`src/rtl/mux_skid_pipe_pkg.sv`:
```
// mux_pkg: shared types, defaults and helpers for the mux_skid_pipe datapath
// stage and its skid register.
package mux_pkg;

  localparam int DEF_WIDTH = 16;
  localparam int DEF_N     = 4;

  typedef enum logic [1:0] {
    EMPTY = 2'd0,
    ONE   = 2'd1,
    FULL  = 2'd2
  } skid_state_t;

  // Gray-to-binary conversion. Callers zero-extend a narrower code to 32 bits
  // and truncate the result back; leading zeros leave the low bits unchanged,
  // so this works for any select width up to 32.
  function automatic logic [31:0] gray2bin(input logic [31:0] g);
    logic [31:0] b;
    b[31] = g[31];
    for (int i = 30; i >= 0; i--) begin
      b[i] = b[i+1] ^ g[i];
    end
    return b;
  endfunction

endpackage

```
`src/rtl/mux_skid_pipe_skid.sv`:
```
// skid_reg2: two-entry registered skid stage with valid/ready on both sides.
// The main register feeds the output. The skid register catches the one word
// accepted while the output is stalled. in_ready and out_valid are flops so
// that no combinational path crosses the stage.
module skid_reg2
  import mux_pkg::*;
#(
  parameter int PW = 18
) (
  input  logic          clk_i,
  input  logic          rst_i,
  input  logic [PW-1:0] data_i,
  input  logic          valid_i,
  output logic          ready_o,
  output logic [PW-1:0] data_o,
  output logic          valid_o,
  input  logic          ready_i
);

  skid_state_t   state_q, state_d;
  logic [PW-1:0] main_q, main_d;
  logic [PW-1:0] skid_q, skid_d;
  logic          in_ready_q;
  logic          out_valid_q;
  logic          accept;
  logic          xfer;

  assign accept  = valid_i & in_ready_q;
  assign xfer    = out_valid_q & ready_i;
  assign ready_o = in_ready_q;
  assign valid_o = out_valid_q;
  assign data_o  = main_q;

  // Next-state and register-load decisions for the EMPTY/ONE/FULL occupancy machine
  always_comb begin
    state_d = state_q;
    main_d  = main_q;
    skid_d  = skid_q;
    case (state_q)
      EMPTY: begin
        if (accept) begin
          main_d  = data_i;
          state_d = ONE;
        end
      end
      ONE: begin
        if (accept && xfer) begin
          main_d = data_i;
        end else if (accept) begin
          skid_d  = data_i;
          state_d = FULL;
        end else if (xfer) begin
          state_d = EMPTY;
        end
      end
      FULL: begin
        if (xfer) begin
          main_d  = skid_q;
          state_d = ONE;
        end
      end
      default: state_d = EMPTY;
    endcase
  end

  // State, data registers and the registered handshake flags derived from the next state
  always_ff @(posedge clk_i or posedge rst_i) begin
    if (rst_i) begin
      state_q     <= EMPTY;
      main_q      <= '0;
      skid_q      <= '0;
      in_ready_q  <= 1'b1;
      out_valid_q <= 1'b0;
    end else begin
      state_q     <= state_d;
      main_q      <= main_d;
      skid_q      <= skid_d;
      in_ready_q  <= (state_d != FULL);
      out_valid_q <= (state_d != EMPTY);
    end
  end

endmodule

```
`src/rtl/mux_skid_pipe.sv`:
```
// mux_skid_pipe: N:1 operand mux followed by a registered two-entry skid stage.
// The select is optionally Gray-coded (GRAY_SEL) to keep the legacy control
// encoding. Out-of-range selects forward zero data tagged with the raw index.
// Define MUX_SEL_CHECK_EN to build the sticky out-of-range flag sel_err.
// Without it, sel_err is tied low.
module mux_skid_pipe
  import mux_pkg::*;
#(
  parameter  int WIDTH    = DEF_WIDTH,
  parameter  int N        = DEF_N,
  parameter  int GRAY_SEL = 1,
  localparam int SW       = $clog2(N)
) (
  input  logic                  Clk,
  input  logic                  Reset,
  input  logic [N-1:0][WIDTH-1:0] d,
  input  logic [SW-1:0]         select,
  input  logic                  in_valid,
  output logic                  in_ready,
  output logic [WIDTH-1:0]      dout,
  output logic [SW-1:0]         dout_sel,
  output logic                  out_valid,
  input  logic                  out_ready,
  output logic                  sel_err
);

  logic [SW-1:0]       idx;
  logic [WIDTH-1:0]    mux_data;
  logic [SW+WIDTH-1:0] payload_in;
  logic [SW+WIDTH-1:0] payload_out;

  // Turn the incoming select into a binary channel index
  always_comb begin
    idx = select;
    if (GRAY_SEL != 0) begin
      idx = SW'(gray2bin(32'(select)));
    end
  end

  // Channel mux; an index with no matching channel leaves the data at zero
  always_comb begin
    mux_data = '0;
    for (int i = 0; i < N; i++) begin
      if (idx == SW'(i)) begin
        mux_data = d[i];
      end
    end
  end

  assign payload_in = {idx, mux_data};

  skid_reg2 #(
    .PW(SW + WIDTH)
  ) u_skid (
    .clk_i  (Clk),
    .rst_i  (Reset),
    .data_i (payload_in),
    .valid_i(in_valid),
    .ready_o(in_ready),
    .data_o (payload_out),
    .valid_o(out_valid),
    .ready_i(out_ready)
  );

  assign dout     = payload_out[WIDTH-1:0];
  assign dout_sel = payload_out[SW+WIDTH-1:WIDTH];

`ifdef MUX_SEL_CHECK_EN
  logic in_range;
  logic sel_err_q, sel_err_d;

  // Decide whether the current index names a real channel
  always_comb begin
    in_range = 1'b0;
    for (int i = 0; i < N; i++) begin
      if (idx == SW'(i)) begin
        in_range = 1'b1;
      end
    end
    sel_err_d = sel_err_q | (in_valid & in_ready & ~in_range);
  end

  // Sticky flag: once an out-of-range select is accepted, only reset clears it
  always_ff @(posedge Clk or posedge Reset) begin
    if (Reset) begin
      sel_err_q <= 1'b0;
    end else begin
      sel_err_q <= sel_err_d;
    end
  end

  assign sel_err = sel_err_q;
`else
  assign sel_err = 1'b0;
`endif

endmodule
```
`config.mk`:
```
export PLATFORM = ihp-sg13g2
export DESIGN_NAME = mux_skid_pipe
export DESIGN_NICKNAME = d
export VERILOG_FILES = /design/src/rtl/mux_skid_pipe_pkg.sv /design/src/rtl/mux_skid_pipe_skid.sv /design/src/rtl/mux_skid_pipe.sv
export SDC_FILE = /design/constraint.sdc
export NUM_CORES = 1
export LEC_CHECK = 0
export BUFFER_PORTS_ARGS = -buffer_cell sg13g2_buf_4
export CELL_PAD_IN_SITES_DETAIL_PLACEMENT = 1
export CELL_PAD_IN_SITES_GLOBAL_PLACEMENT = 1
export CORE_AREA = 25 25 100 176
export CTS_BUF_LIST = sg13g2_buf_16
export CTS_CLUSTER_DIAMETER = 50
export DETAILED_ROUTE_END_ITERATION = 8
export DIE_AREA = 0 0 125 201
export PLACE_DENSITY_LB_ADDON = 0.1
export SLEW_MARGIN = 20
export SYNTH_ARGS = -nofsm -noshare
export SYNTH_HDL_FRONTEND = slang
export SYNTH_HIERARCHICAL = 1
export SYNTH_SLANG_ARGS = --single-unit
export TNS_END_PERCENT = 1
```
`constraint.sdc`:
```
create_clock -name Clk -period 1 [get_ports Clk]
set_input_delay 0.15 -clock Clk [delete_from_list [all_inputs] [get_ports Clk]]
set_output_delay 0.15 -clock Clk [all_outputs]
set_load 0.1 [all_outputs]
```
==> implementation parameters, run 1 <==
Parameter                              Value

Outcome
  Status    finished with violations
  Failing checks    setup timing

Die
  Die outline width    125 um
  Die Footprint    0.0251 sq mm
  Top-Level Pins    91
  Die Span Y    201 um
  Taps Inserted    0
  Core Box Area    0.0110 sq mm
  Total number of placement rows    39
  Starting Density    37.0%

GRT
  Most Used Layer, Global Route    Metal2
  Initial antenna violation count    0
  Total grt overflow    0
  Metal3 global-route usage    7.25%
  Global-route wire length before repair    14400 um
  Number of global-route vias before repair    1722
  GR Layer Usage Metal2    16.3%
  Metal4 demand-to-capacity share in global routing    0%
  Global routing usage summed across all routing layers    5.59%
  Largest net degree at the start of global routing    9

Clock network
  CTS tree    done
  Maximum level of the CTS H-tree    3
  Number of CTS-inserted buffers    9
  Total clock sinks    40
  CTS root buffer    sg13g2_buf_16
  Clock network latency to the later pin of the worst-skew pair    0.16 ns
  Buffer levels on the longest clock path    2
  Clock slew seen by the registers of the worst setup and hold paths    0.02 ns
  Hold-fix buffer count after cts    0

Power and ir drop
  Leakage power    357 nW
  Maximum vdd drop    13.4 mV
  Power Total    0.00941 W
  Pwr per Cell Area    1590 mW/mm^2

Logic synthesis
  Mux share of post-synthesis cell area    40.0%
  Post-synth top flop    sg13g2_dfrbpq_1
  Cell taking the most area after synthesis    sg13g2_dfrbpq_1
  List of most frequent post-synthesis cells    sg13g2_mux2_1, sg13g2_dfrbpq_1, sg13g2_mux4_1
  Main combinational cell family by area after synthesis    multiplexers
  Cell count after synthesis    140
  Synthesized netlist net count    210
  Synthesized cell area    0.00406 sq mm
  Synth top area cells    sg13g2_dfrbpq_1, sg13g2_mux2_1, sg13g2_mux4_1
  Sequential-to-total area share from yosys stat    48.3%
  Post-synthesis register bit count    40
  Number of warning messages in the yosys log    4
  Complex-gate fraction of the synthesized area    1.25%
  Simple-Gate Fraction of Synth Area    2.32%
  Count of different cell masters after synthesis    23
  Synthesized area per cell    29.0 sq um
  Share of Yosys cell area claimed by the top area cell type    48.3%
  Post-synthesis xor/xnor area fraction    0.358%
  Leading cell type by number of instances after synthesis    sg13g2_mux2_1

Routing
  Vias after detailed routing    1463
  First-iteration detailed-routing DRC count    53
  DRC    0
  DRT Pass-1 Iters    6
  Wire length per cell after detailed routing    37.0 um
  Wire length after detailed routing    9650 um
  Via-per-instance ratio    5.61
  Post-route antenna net violation count    0

Setup path
  R2R Path Start    u_skid/ready_o
  Cell with the largest stage delay on the worst path    sg13g2_dfrbpq_1
  WS Path Type    flop to flop
  Top fanout value on the critical path    7
  Worst path max stage delay    0.17 ns
  Crit path launch type    flop
  Critical Path Source    u_skid/ready_o
  Minimum setup slack among reg-to-reg paths    -0.01 ns
  CP bufs+invs    1
  Family with the most delay on the worst path    compound AO/OA/AOI/OAI gates
  Worst setup EP type    flop
  Crit-path cells    nand2b_2, o21ai_1, a21oi_2, buf_8, mux2_2
  Required time of the critical path    1.04 ns
  Arrival time worst endpoint    1.05 ns

STA
  Remaining max-slew budget at the tightest pin    91.1%
  Worst clock skew    0.00373 ns
  Worst Max-Slew Pin Slew    0.222 ns
  Final clock period utilization by the worst path    101%
  Min Hold Slack    0.295 ns
  Final worst slack    -0.0145 ns
  Number of pins with negative max-slew slack in the final report    0
  Fmax achieved    986 MHz
  Post-route minimum period    1.01 ns
  Total negative setup slack    -0.0756 ns
  Endpoints failing setup    10
  Final hold violations    0
  Max-fanout violation count    0
  Unrepaired setup endpoints after global routing    true

Cells and area
  Diode insertion count for antenna repair    0
  Fraction of final layout cells sized beyond drive strength 1    50.6%
  Area delta synth->final    45.5%
  Finished layout cell area    0.00590 sq mm
  Total Nets Final    326

Placement
  Detailed placement HPWL    8440 um
  Worst setup slack before clock tree synthesis    -0.00910 ns
  Port Buffer Count    89
  RePlAce Congestion    0.529
  Total cell area at the placement stage    0.00539 sq mm

Hold path
  Classification of the worst-slack hold path    input pin to flop
  Worst min-delay path startpoint    in_valid

Flow run
  Max-Cap Viols    0
==> flip-flops by register name (all words and copies together), names as in the netlist <==
name and flops:
u_skid/data_o 18, u_skid/skid_q 18, u_skid/state_q 2, u_skid/ready_o 1, u_skid/valid_o 1
==> final timing paths <==
| check | end | cells past startpoint |
|---|---|---|
| max in group asynchronous | u_skid/data_o[1] | 3 |
| min in group asynchronous | u_skid/skid_q[5] | 2 |
| min reg2reg | u_skid/skid_q[12] | 1 |
| max reg2reg | u_skid/data_o[1] | 5 |
| max | u_skid/data_o[1] | 5 |
| min | u_skid/state_q[0] | 4 |
==> metal layers <==
layer	routed length [um]	up-vias
Metal2	5990	624
Metal1	-	816
Metal5	1	-
Metal3	3500	21
Metal4	167	2
==> cell type report <==
class | count | area [sq um]
Clock inverter | 7 | 38.1
Sequential cell | 40 | 1960
Fill cell | 651 | 5060
Timing Repair Buffer | 116 | 1690
Tie cell | 1 | 7.26
Multi-Input combinational cell | 86 | 1780
Clock buffer | 9 | 408
Inverter | 2 | 10.9
==> metrics by stage <==
| step | util, % | cells |
|---|---|---|
| floorplan | - | 140 |
| global placement | 49.1 | 242 |
| detailed placement | 49.1 | 242 |
| CTS | 53.3 | 259 |
| global route | 53.8 | 261 |
| finish | 53.8 | 261 |
==> report_power, final <==
part           internal, W  total (W)  switching [W]
Clock              0.00133    0.00185       0.000527
Combinational      0.00180    0.00394        0.00214
Sequential         0.00333    0.00362       0.000295
Total              0.00645    0.00941        0.00296
==> what timing repair did <==
item | in CTS | in global routing
gates resized for setup | 1 | 8
endpoints found under the setup margin | 6 | 26
pin swaps | 1 | 2
setup buffers | 1 | 2
==> kinds of logic (layout without fill, tap and decap cells) <==
logic type                Yosys count  count (layout)
and+or+nand+nor                     9               9
xor gates and xnor gates            1               1
DFF                                40              40
AOI/OAI and AO/OA                   5               5
other                               1               1
buffers and inverters              13             134
muxes                              71              71
==> layout by cell type (no fill, tap or decap), drive strengths merged <==
master / synthesis / final
buf: 11 / 125
inv: 2 / 9
o21ai: 3 / 3
mux4: 16 / 16
dfrbpq: 40 / 40
nor2b: 1 / 1
nand2: 1 / 1
tielo: 1 / 1
xor2: 1 / 1
or2: 1 / 1
and2: 1 / 1
a21oi: 2 / 2
mux2: 55 / 55
or3: 1 / 1
nor3: 1 / 1
nand2b: 3 / 3
==> worst min-delay path, cell delays in order <==
cell             delay, ns
sg13g2_buf_4          0.06
sg13g2_nand2b_2       0.05
sg13g2_mux2_2         0.11
sg13g2_o21ai_1        0.05
Power figures use the tool's default switching activity.
==> inputs of run 2 (changes only) <==
CORE_AREA = 25 25 105 187   (was 25 25 100 176)
DIE_AREA = 0 0 130 212   (was 0 0 125 201)
SYNTH_HIERARCHICAL = default   (was 1)
==> run 2 against run 1 <==
The flow still finishes with violations (setup timing); clock-buffer cell count unchanged; critical endpoint is now u_skid.data_o[12]; synthesized cell count increased by 93%; largest power group unchanged; routed wire length increased by 30%; power increased by 0.23%; combinational power about the same.
==> implementation parameters, run 2 <==
Parameter                              Value

GRT
  Number of global-route vias before repair    2655 (was 1722)
  Global routing usage summed across all routing layers    6.27% (was 5.59%)
  Global-route wire length before repair    19100 um (was 14400 um)
  Largest net degree at the start of global routing    9 (unchanged)
  Initial antenna violation count    0 (unchanged)
  Total grt overflow    0 (unchanged)

Clock network
  CTS root buffer    sg13g2_buf_16 (unchanged)
  Total clock sinks    40 (unchanged)
  Clock slew seen by the registers of the worst setup and hold paths    0.02 ns (about the same)
  Clock network latency to the later pin of the worst-skew pair    0.16 ns (about the same)
  Buffer levels on the longest clock path    2 (unchanged)
  Maximum level of the CTS H-tree    3 (unchanged)
  CTS tree    done (unchanged)
  Number of CTS-inserted buffers    9 (unchanged)
  Hold-fix buffer count after cts    0 (unchanged)

Setup path
  WS Path Type    flop to flop (unchanged)
  Cell with the largest stage delay on the worst path    sg13g2_a21o_2 (was sg13g2_dfrbpq_1)
  Reg2Reg Depth    5 (unchanged)
  Arrival time worst endpoint    1.07 ns (was 1.05 ns)
  R2R Path Start    u_skid.ready_o (was u_skid/ready_o)
  Crit-path cells    nand2b_2, o21ai_1, a21o_2, buf_8, mux2_1 (was nand2b_2, o21ai_1, a21oi_2, buf_8, mux2_2)
  Worst reg2reg path endpoint    u_skid.data_o[12] (was u_skid/data_o[1])
  Worst path max stage delay    0.19 ns (was 0.17 ns)
  Family with the most delay on the worst path    compound AO/OA/AOI/OAI gates (unchanged)
  Top fanout value on the critical path    8 (was 7)
  Required time of the critical path    1.04 ns (about the same)
  Critical Path Source    u_skid.ready_o (was u_skid/ready_o)
  Crit path launch type    flop (unchanged)
  Worst setup EP type    flop (unchanged)
  CP bufs+invs    1 (unchanged)
  Minimum setup slack among reg-to-reg paths    -0.03 ns (was -0.01 ns)

Cells and area
  Fraction of final layout cells sized beyond drive strength 1    31.5% (was 50.6%)
  Diode insertion count for antenna repair    0 (unchanged)
  Commonest non-fill, non-tap cells in the layout    sg13g2_buf_4, sg13g2_dfrbpq_1, sg13g2_o21ai_1, sg13g2_mux2_1, sg13g2_nor2_1 (was sg13g2_buf_4, sg13g2_mux2_1, sg13g2_dfrbpq_1)
  Total Nets Final    474 (was 326)
  Area delta synth->final    47.8% (was 45.5%)
  Area occupied by multi-input gates    0.00223 sq mm (was 0.00178 sq mm)
  Number of filler cells placed in the layout    862 (was 651)
  Finished layout cell area    0.00658 sq mm (was 0.00590 sq mm)
  Sequential cell area    0.00196 sq mm (unchanged)
  Most common cell after layout, fill and taps aside    sg13g2_buf_4 (unchanged)

Routing
  DRC    0 (unchanged)
  Wire length per cell after detailed routing    30.6 um (was 37.0 um)
  Via-per-instance ratio    5.82 (was 5.61)
  Post-route antenna net violation count    0 (unchanged)
  Vias after detailed routing    2379 (was 1463)
  DRT Pass-1 Iters    4 (was 6)
  Wire length after detailed routing    12500 um (was 9650 um)
  First-iteration detailed-routing DRC count    138 (was 53)

Outcome
  Status    finished with violations (unchanged)
  Failing checks    setup timing (unchanged)

Logic synthesis
  Post-synthesis register bit count    40 (unchanged)
  Cell taking the most area after synthesis    sg13g2_dfrbpq_1 (unchanged)
  Number of warning messages in the yosys log    1 (was 4)
  Synthesized area per cell    16.5 sq um (was 29.0 sq um)
  Synth top area cells    sg13g2_dfrbpq_1, sg13g2_mux2_1, sg13g2_o21ai_1 (was sg13g2_dfrbpq_1, sg13g2_mux2_1, sg13g2_mux4_1)
  Post-synth top flop    sg13g2_dfrbpq_1 (unchanged)
  Count of different cell masters after synthesis    26 (was 23)
  Share of Yosys cell area claimed by the top area cell type    44.0% (was 48.3%)
  Synthesized cell area    0.00445 sq mm (was 0.00406 sq mm)
  Cell count after synthesis    270 (was 140)
  Sequential-to-total area share from yosys stat    44.0% (was 48.3%)
  List of most frequent post-synthesis cells    sg13g2_dfrbpq_1, sg13g2_mux2_1, sg13g2_o21ai_1 (was sg13g2_mux2_1, sg13g2_dfrbpq_1, sg13g2_mux4_1)
  Leading cell type by number of instances after synthesis    sg13g2_dfrbpq_1 (was sg13g2_mux2_1)
  Synthesized netlist net count    340 (was 210)

STA
  Post-route minimum period    1.03 ns (was 1.01 ns)
  Endpoints failing setup    14 (was 10)
  Number of pins with negative max-slew slack in the final report    0 (unchanged)
  Min Hold Slack    0.284 ns (was 0.295 ns)
  Worst clock skew    0.00185 ns (was 0.00373 ns)
  Remaining max-slew budget at the tightest pin    91.2% (was 91.1%)
  Fmax achieved    971 MHz (was 986 MHz)
  Final worst slack    -0.0299 ns (was -0.0145 ns)
  Unrepaired setup endpoints after global routing    true (unchanged)
  Worst Max-Slew Pin Slew    0.220 ns (was 0.222 ns)
  Max-fanout violation count    0 (unchanged)
  Final clock period utilization by the worst path    103% (was 101%)
  Final hold violations    0 (unchanged)

Placement
  Total cell area at the placement stage    0.00604 sq mm (was 0.00539 sq mm)
  RePlAce Congestion    0.523 (was 0.529)
  Detailed placement HPWL    10300 um (was 8440 um)
  Port Buffer Count    89 (unchanged)

Die
  Starting Density    35.4% (was 37.0%)
  Total number of placement rows    42 (was 39)
  Die Span Y    212 um (was 201 um)
  Die Footprint    0.0276 sq mm (was 0.0251 sq mm)
  Top-Level Pins    91 (unchanged)
  Die outline width    130 um (was 125 um)
  Core Box Area    0.0126 sq mm (was 0.0110 sq mm)
  Taps Inserted    0 (unchanged)

Power and ir drop
  Pwr per Cell Area    1430 mW/mm^2 (was 1590 mW/mm^2)
  Leakage power    392 nW (was 357 nW)
  Switching fraction of total power    33.4% (was 31.5%)
  Switching component of the power    0.00315 W (was 0.00296 W)
  Maximum vdd drop    11.6 mV (was 13.4 mV)
  Part of the power in the clock network    20.0% (was 19.7%)
  Cell Int Power    0.00628 W (was 0.00645 W)
  Relative contribution of sequential cells to total power    37.9% (was 38.5%)
  Combinational group share of total power    42.1% (was 41.8%)

Hold path
  Worst min-delay path startpoint    u_skid.skid_q[16] (was in_valid)
  Number of stages on the worst hold path    2 (was 4)
  Hold Path Sink    u_skid.skid_q[16] (was u_skid/state_q[0])
  Classification of the worst-slack hold path    flop to flop (was input pin to flop)

Flow run
  Max-Cap Viols    0 (unchanged)
-- run 2: metal layers --
metal	vias to the layer above	global-route usage, %	routed length [um]
Metal5	-	0	0
Metal2	1102	16.0	6890
Metal1	1250	-	-
Metal4	0	0.0498	141
Metal3	27	9.74	5490
-- run 2: worst max-delay path by stage --
stage                        endpoint  slack (ns)  cells after the start
floorplan            u_skid.data_o[0]       -0.07                      6
global placement    u_skid.data_o[10]       -0.04                      5
detailed placement  u_skid.data_o[12]       -0.07                      6
CTS                  u_skid.data_o[5]      -0.003                      5
global route         u_skid.data_o[5]       -0.09                      5
finish              u_skid.data_o[12]       -0.03                      5
-- run 2: layout make-up --
class                           instances  area share (%)
Clock buffer                            9            6.21
Clock inverter                          7           0.579
Inverter                                5           0.414
Multi-Input combinational cell        203            33.9
Sequential cell                        40            29.9
Tie cell                                1           0.110
Timing Repair Buffer                  144            29.0
-- run 2: logic make-up (layout without fill, tap and decap cells) --
logic type	Yosys count	in the layout	synth area share, %
AND/OR/NAND/NOR	96	96	18.4
other	1	1	0.163
XOR/XNOR	1	1	0.326
buffers and inverters	26	165	6.00
flip-flops	40	40	44.0
AO/OA/AOI/OAI	70	70	16.4
multiplexers	36	36	14.7
-- run 2: tightest hold or removal path, cell delays in order (launching register included) --
cell and delay, ns:
sg13g2_dfrbpq_1 0.17, sg13g2_nand2_1 0.03, sg13g2_o21ai_1 0.04
-- run 2: timing repair --
item,in CTS,in global routing
resized for setup,7,4
endpoints found under the setup margin,13,20
setup buffers,2,2
pin swaps,3,3
hold endpoints to repair,0,0
-- run 2: power groups by stage --
stage / sequential [W] / combinational, W / clock, W
after floorplan: 0.00480 / 0.00149 / 0
after global placement: 0.00358 / 0.00384 / 0
after detailed placement: 0.00359 / 0.00392 / 0
after CTS: 0.00358 / 0.00396 / 0.00190
after global routing: 0.00364 / 0.00419 / 0.00196
final: 0.00357 / 0.00397 / 0.00189
-- run 2: metrics by stage --
| step | worst slack [ns] | utilization [%] | TNS (ns) | std cells | total power (W) |
|---|---|---|---|---|---|
| after floorplan | -0.0738 | - | -2.94 | 270 | 0.00630 |
| after global placement | -0.0407 | 48.1 | -0.0407 | 389 | 0.00742 |
| after detailed placement | -0.0712 | 48.1 | -0.431 | 389 | 0.00750 |
| after CTS | -0.00342 | 51.9 | -0.00680 | 407 | 0.00945 |
| after global routing | -0.0887 | 52.3 | -1.15 | 409 | 0.00979 |
| final | -0.0299 | 52.3 | -0.190 | 409 | 0.00943 |
==> inputs of run 3 (changes only) <==
HOLD_SLACK_MARGIN = 0.03   (was default)
MAX_ROUTING_LAYER = Metal4   (was default)
REMOVE_ABC_BUFFERS = 1   (was default)
==> run 3 against run 2 <==
The run now ends clean; non-clock buffer count up 1; flip-flop and latch count unchanged; fmax up 3.9%; worst hold slack worse by 0.024 ns; die area unchanged; critical path depth unchanged; sequential share of layout area up 0.15 points; global-route usage up 2.1 points; clock power down 4%; critical endpoint is now u_skid.data_o[10].
==> implementation parameters, run 3 (same netlist as run 2, synthesis figures left out) <==
Parameter                              Value

Outcome
  Status    finished clean (was finished with violations)

STA
  Worst clock skew    0.00209 ns (was 0.00185 ns)
  Max-fanout violation count    0 (unchanged)
  Unrepaired setup endpoints after global routing    true (unchanged)
  Endpoints failing setup    0 (was 14)
  Post-route minimum period    0.991 ns (was 1.03 ns)
  Fmax achieved    1010 MHz (was 971 MHz)
  Final clock period utilization by the worst path    99.1% (was 103%)
  Final hold violations    0 (unchanged)
  Remaining max-slew budget at the tightest pin    92.7% (was 91.2%)
  Total negative setup slack    0 ns (was -0.190 ns)
  Number of pins with negative max-slew slack in the final report    0 (unchanged)
  Worst Max-Slew Pin Slew    0.184 ns (was 0.220 ns)

Die
  Starting Density    35.4% (unchanged)
  Total number of placement rows    42 (unchanged)
  Top-Level Pins    91 (unchanged)
  Die Footprint    0.0276 sq mm (unchanged)
  Die Span Y    212 um (unchanged)
  Taps Inserted    0 (unchanged)
  Die outline width    130 um (unchanged)
  Core Box Area    0.0126 sq mm (unchanged)

Setup path
  Crit path launch type    flop (unchanged)
  Worst setup EP type    flop (unchanged)
  Top fanout value on the critical path    7 (was 8)
  WS Path Type    flop to flop (unchanged)
  Required time of the critical path    1.04 ns (about the same)
  Arrival time worst endpoint    1.03 ns (was 1.07 ns)

Cells and area
  Commonest non-fill, non-tap cells in the layout    sg13g2_buf_4, sg13g2_dfrbpq_1, sg13g2_o21ai_1, sg13g2_mux2_1, sg13g2_nor2_1 (unchanged)
  Number of filler cells placed in the layout    834 (was 862)
  Area delta synth->final    46.9% (was 47.8%)
  Most common cell after layout, fill and taps aside    sg13g2_buf_4 (unchanged)
  Fraction of final layout cells sized beyond drive strength 1    32.5% (was 31.5%)
  Diode insertion count for antenna repair    0 (unchanged)
  Area occupied by multi-input gates    0.00222 sq mm (was 0.00223 sq mm)
  Total Nets Final    475 (was 474)
  Sequential cell area    0.00196 sq mm (about the same)
  Fin cells    403 (was 409)

Routing
  DRC    0 (unchanged)
  DRT Pass-1 Iters    4 (unchanged)
  First-iteration detailed-routing DRC count    97 (was 138)
  Wire length per cell after detailed routing    30.0 um (was 30.6 um)
  Wire length after detailed routing    12100 um (was 12500 um)
  Via-per-instance ratio    5.91 (was 5.82)
  Vias after detailed routing    2381 (was 2379)
  Post-route antenna net violation count    0 (unchanged)

Placement
  Placed insts    382 (was 389)
  RePlAce Congestion    0.662 (was 0.523)
  Detailed placement HPWL    10100 um (was 10300 um)
  Port Buffer Count    89 (unchanged)

Clock network
  Buffer levels on the longest clock path    2 (unchanged)
  Total clock sinks    40 (unchanged)
  CTS root buffer    sg13g2_buf_16 (unchanged)
  Maximum level of the CTS H-tree    3 (unchanged)
  Clock network latency to the later pin of the worst-skew pair    0.16 ns (about the same)
  Number of CTS-inserted buffers    9 (unchanged)
  Clock slew seen by the registers of the worst setup and hold paths    0.02 ns (about the same)
  CTS tree    done (unchanged)
  Hold-fix buffer count after cts    0 (unchanged)

Flow run
  Max-Cap Viols    0 (unchanged)

Power and ir drop
  Combinational group share of total power    42.1% (about the same)
  Power Total    0.00928 W (was 0.00943 W)
  Cell Int Power    0.00620 W (was 0.00628 W)
  Maximum vdd drop    11.0 mV (was 11.6 mV)
  Switching component of the power    0.00308 W (was 0.00315 W)
  Switching fraction of total power    33.2% (was 33.4%)
  Pwr per Cell Area    1420 mW/mm^2 (was 1430 mW/mm^2)
  Relative contribution of sequential cells to total power    38.4% (was 37.9%)
  Leakage power    399 nW (was 392 nW)
  Part of the power in the clock network    19.4% (was 20.0%)

GRT
  Global routing usage summed across all routing layers    8.40% (was 6.27%)
  Total grt overflow    0 (unchanged)
  Number of global-route vias before repair    2599 (was 2655)
  Initial antenna violation count    0 (unchanged)
  Global-route wire length before repair    18200 um (was 19100 um)
  Largest net degree at the start of global routing    9 (unchanged)

Hold path
  Classification of the worst-slack hold path    input pin to async pin (was flop to flop)
## run 3: per-stage QoR
stage / utilization (%) / instance area [sq um] / setup slack [ns] / hold slack, ns
after floorplan: - / 4210 / -0.803 / 0.263
after global placement: 47.8 / 6020 / 0.00879 / 0.274
after detailed placement: 47.8 / 6020 / -0.0236 / 0.291
after CTS: 51.3 / 6450 / 0.00179 / 0.253
after global routing: 52.0 / 6540 / -0.0456 / 0.260
final: 52.0 / 6540 / 0.00866 / 0.260
## run 3: layout make-up
class	instances	area share [%]
tie cells	1	0.111
multi-input cells	203	34.0
repair buffers	145	29.2
clock buffers	9	6.25
inverters	5	0.416
flip-flops and latches	40	30.0
## run 3: power by group through the flow
stage / combinational (W) / sequential (W) / clock (W)
2_1_floorplan: 0.00129 / 0.00480 / 0
3_3_place_gp: 0.00378 / 0.00357 / 0
3_5_place_dp: 0.00383 / 0.00359 / 0
4_1_cts: 0.00387 / 0.00359 / 0.00182
5_1_grt: 0.00412 / 0.00364 / 0.00188
6_report: 0.00391 / 0.00357 / 0.00181
## run 3: critical path, cell delays in order, from the launching register on
cell and delay [ns]:
sg13g2_dfrbpq_1 0.17, sg13g2_nand2b_2 0.12, sg13g2_o21ai_1 0.13, sg13g2_a21o_2 0.18, sg13g2_buf_8 0.11, sg13g2_mux2_1 0.16
## run 3: worst paths after layout
check / from / end / slack, ns / cells past startpoint
min reg2reg: u_skid.skid_q[16] / u_skid.skid_q[16] / 0.29 / 2
max in group asynchronous: Reset / u_skid.state_q[0] / 0.44 / 4
min in group Clk: u_skid.skid_q[16] / u_skid.skid_q[16] / 0.29 / 2
max: u_skid.ready_o / u_skid.data_o[10] / 0.009 / 5
min: Reset / u_skid.skid_q[5] / 0.26 / 2
max reg2reg: u_skid.ready_o / u_skid.data_o[10] / 0.009 / 5
## run 3: metal layers
metal	track usage (%)	vias to the layer above	wire, um
Metal5	-	-	0
Metal4	0	0	158
Metal2	14.9	1101	6490
Metal1	-	1239	-
Metal3	9.80	41	5460
## run 3: repair_timing
item / 4_1_cts / 5_1_grt
resized for setup: 3 / 4
pin swaps: 4 / 5
setup endpoints to repair: 16 / 33
setup buffers: 2 / 10
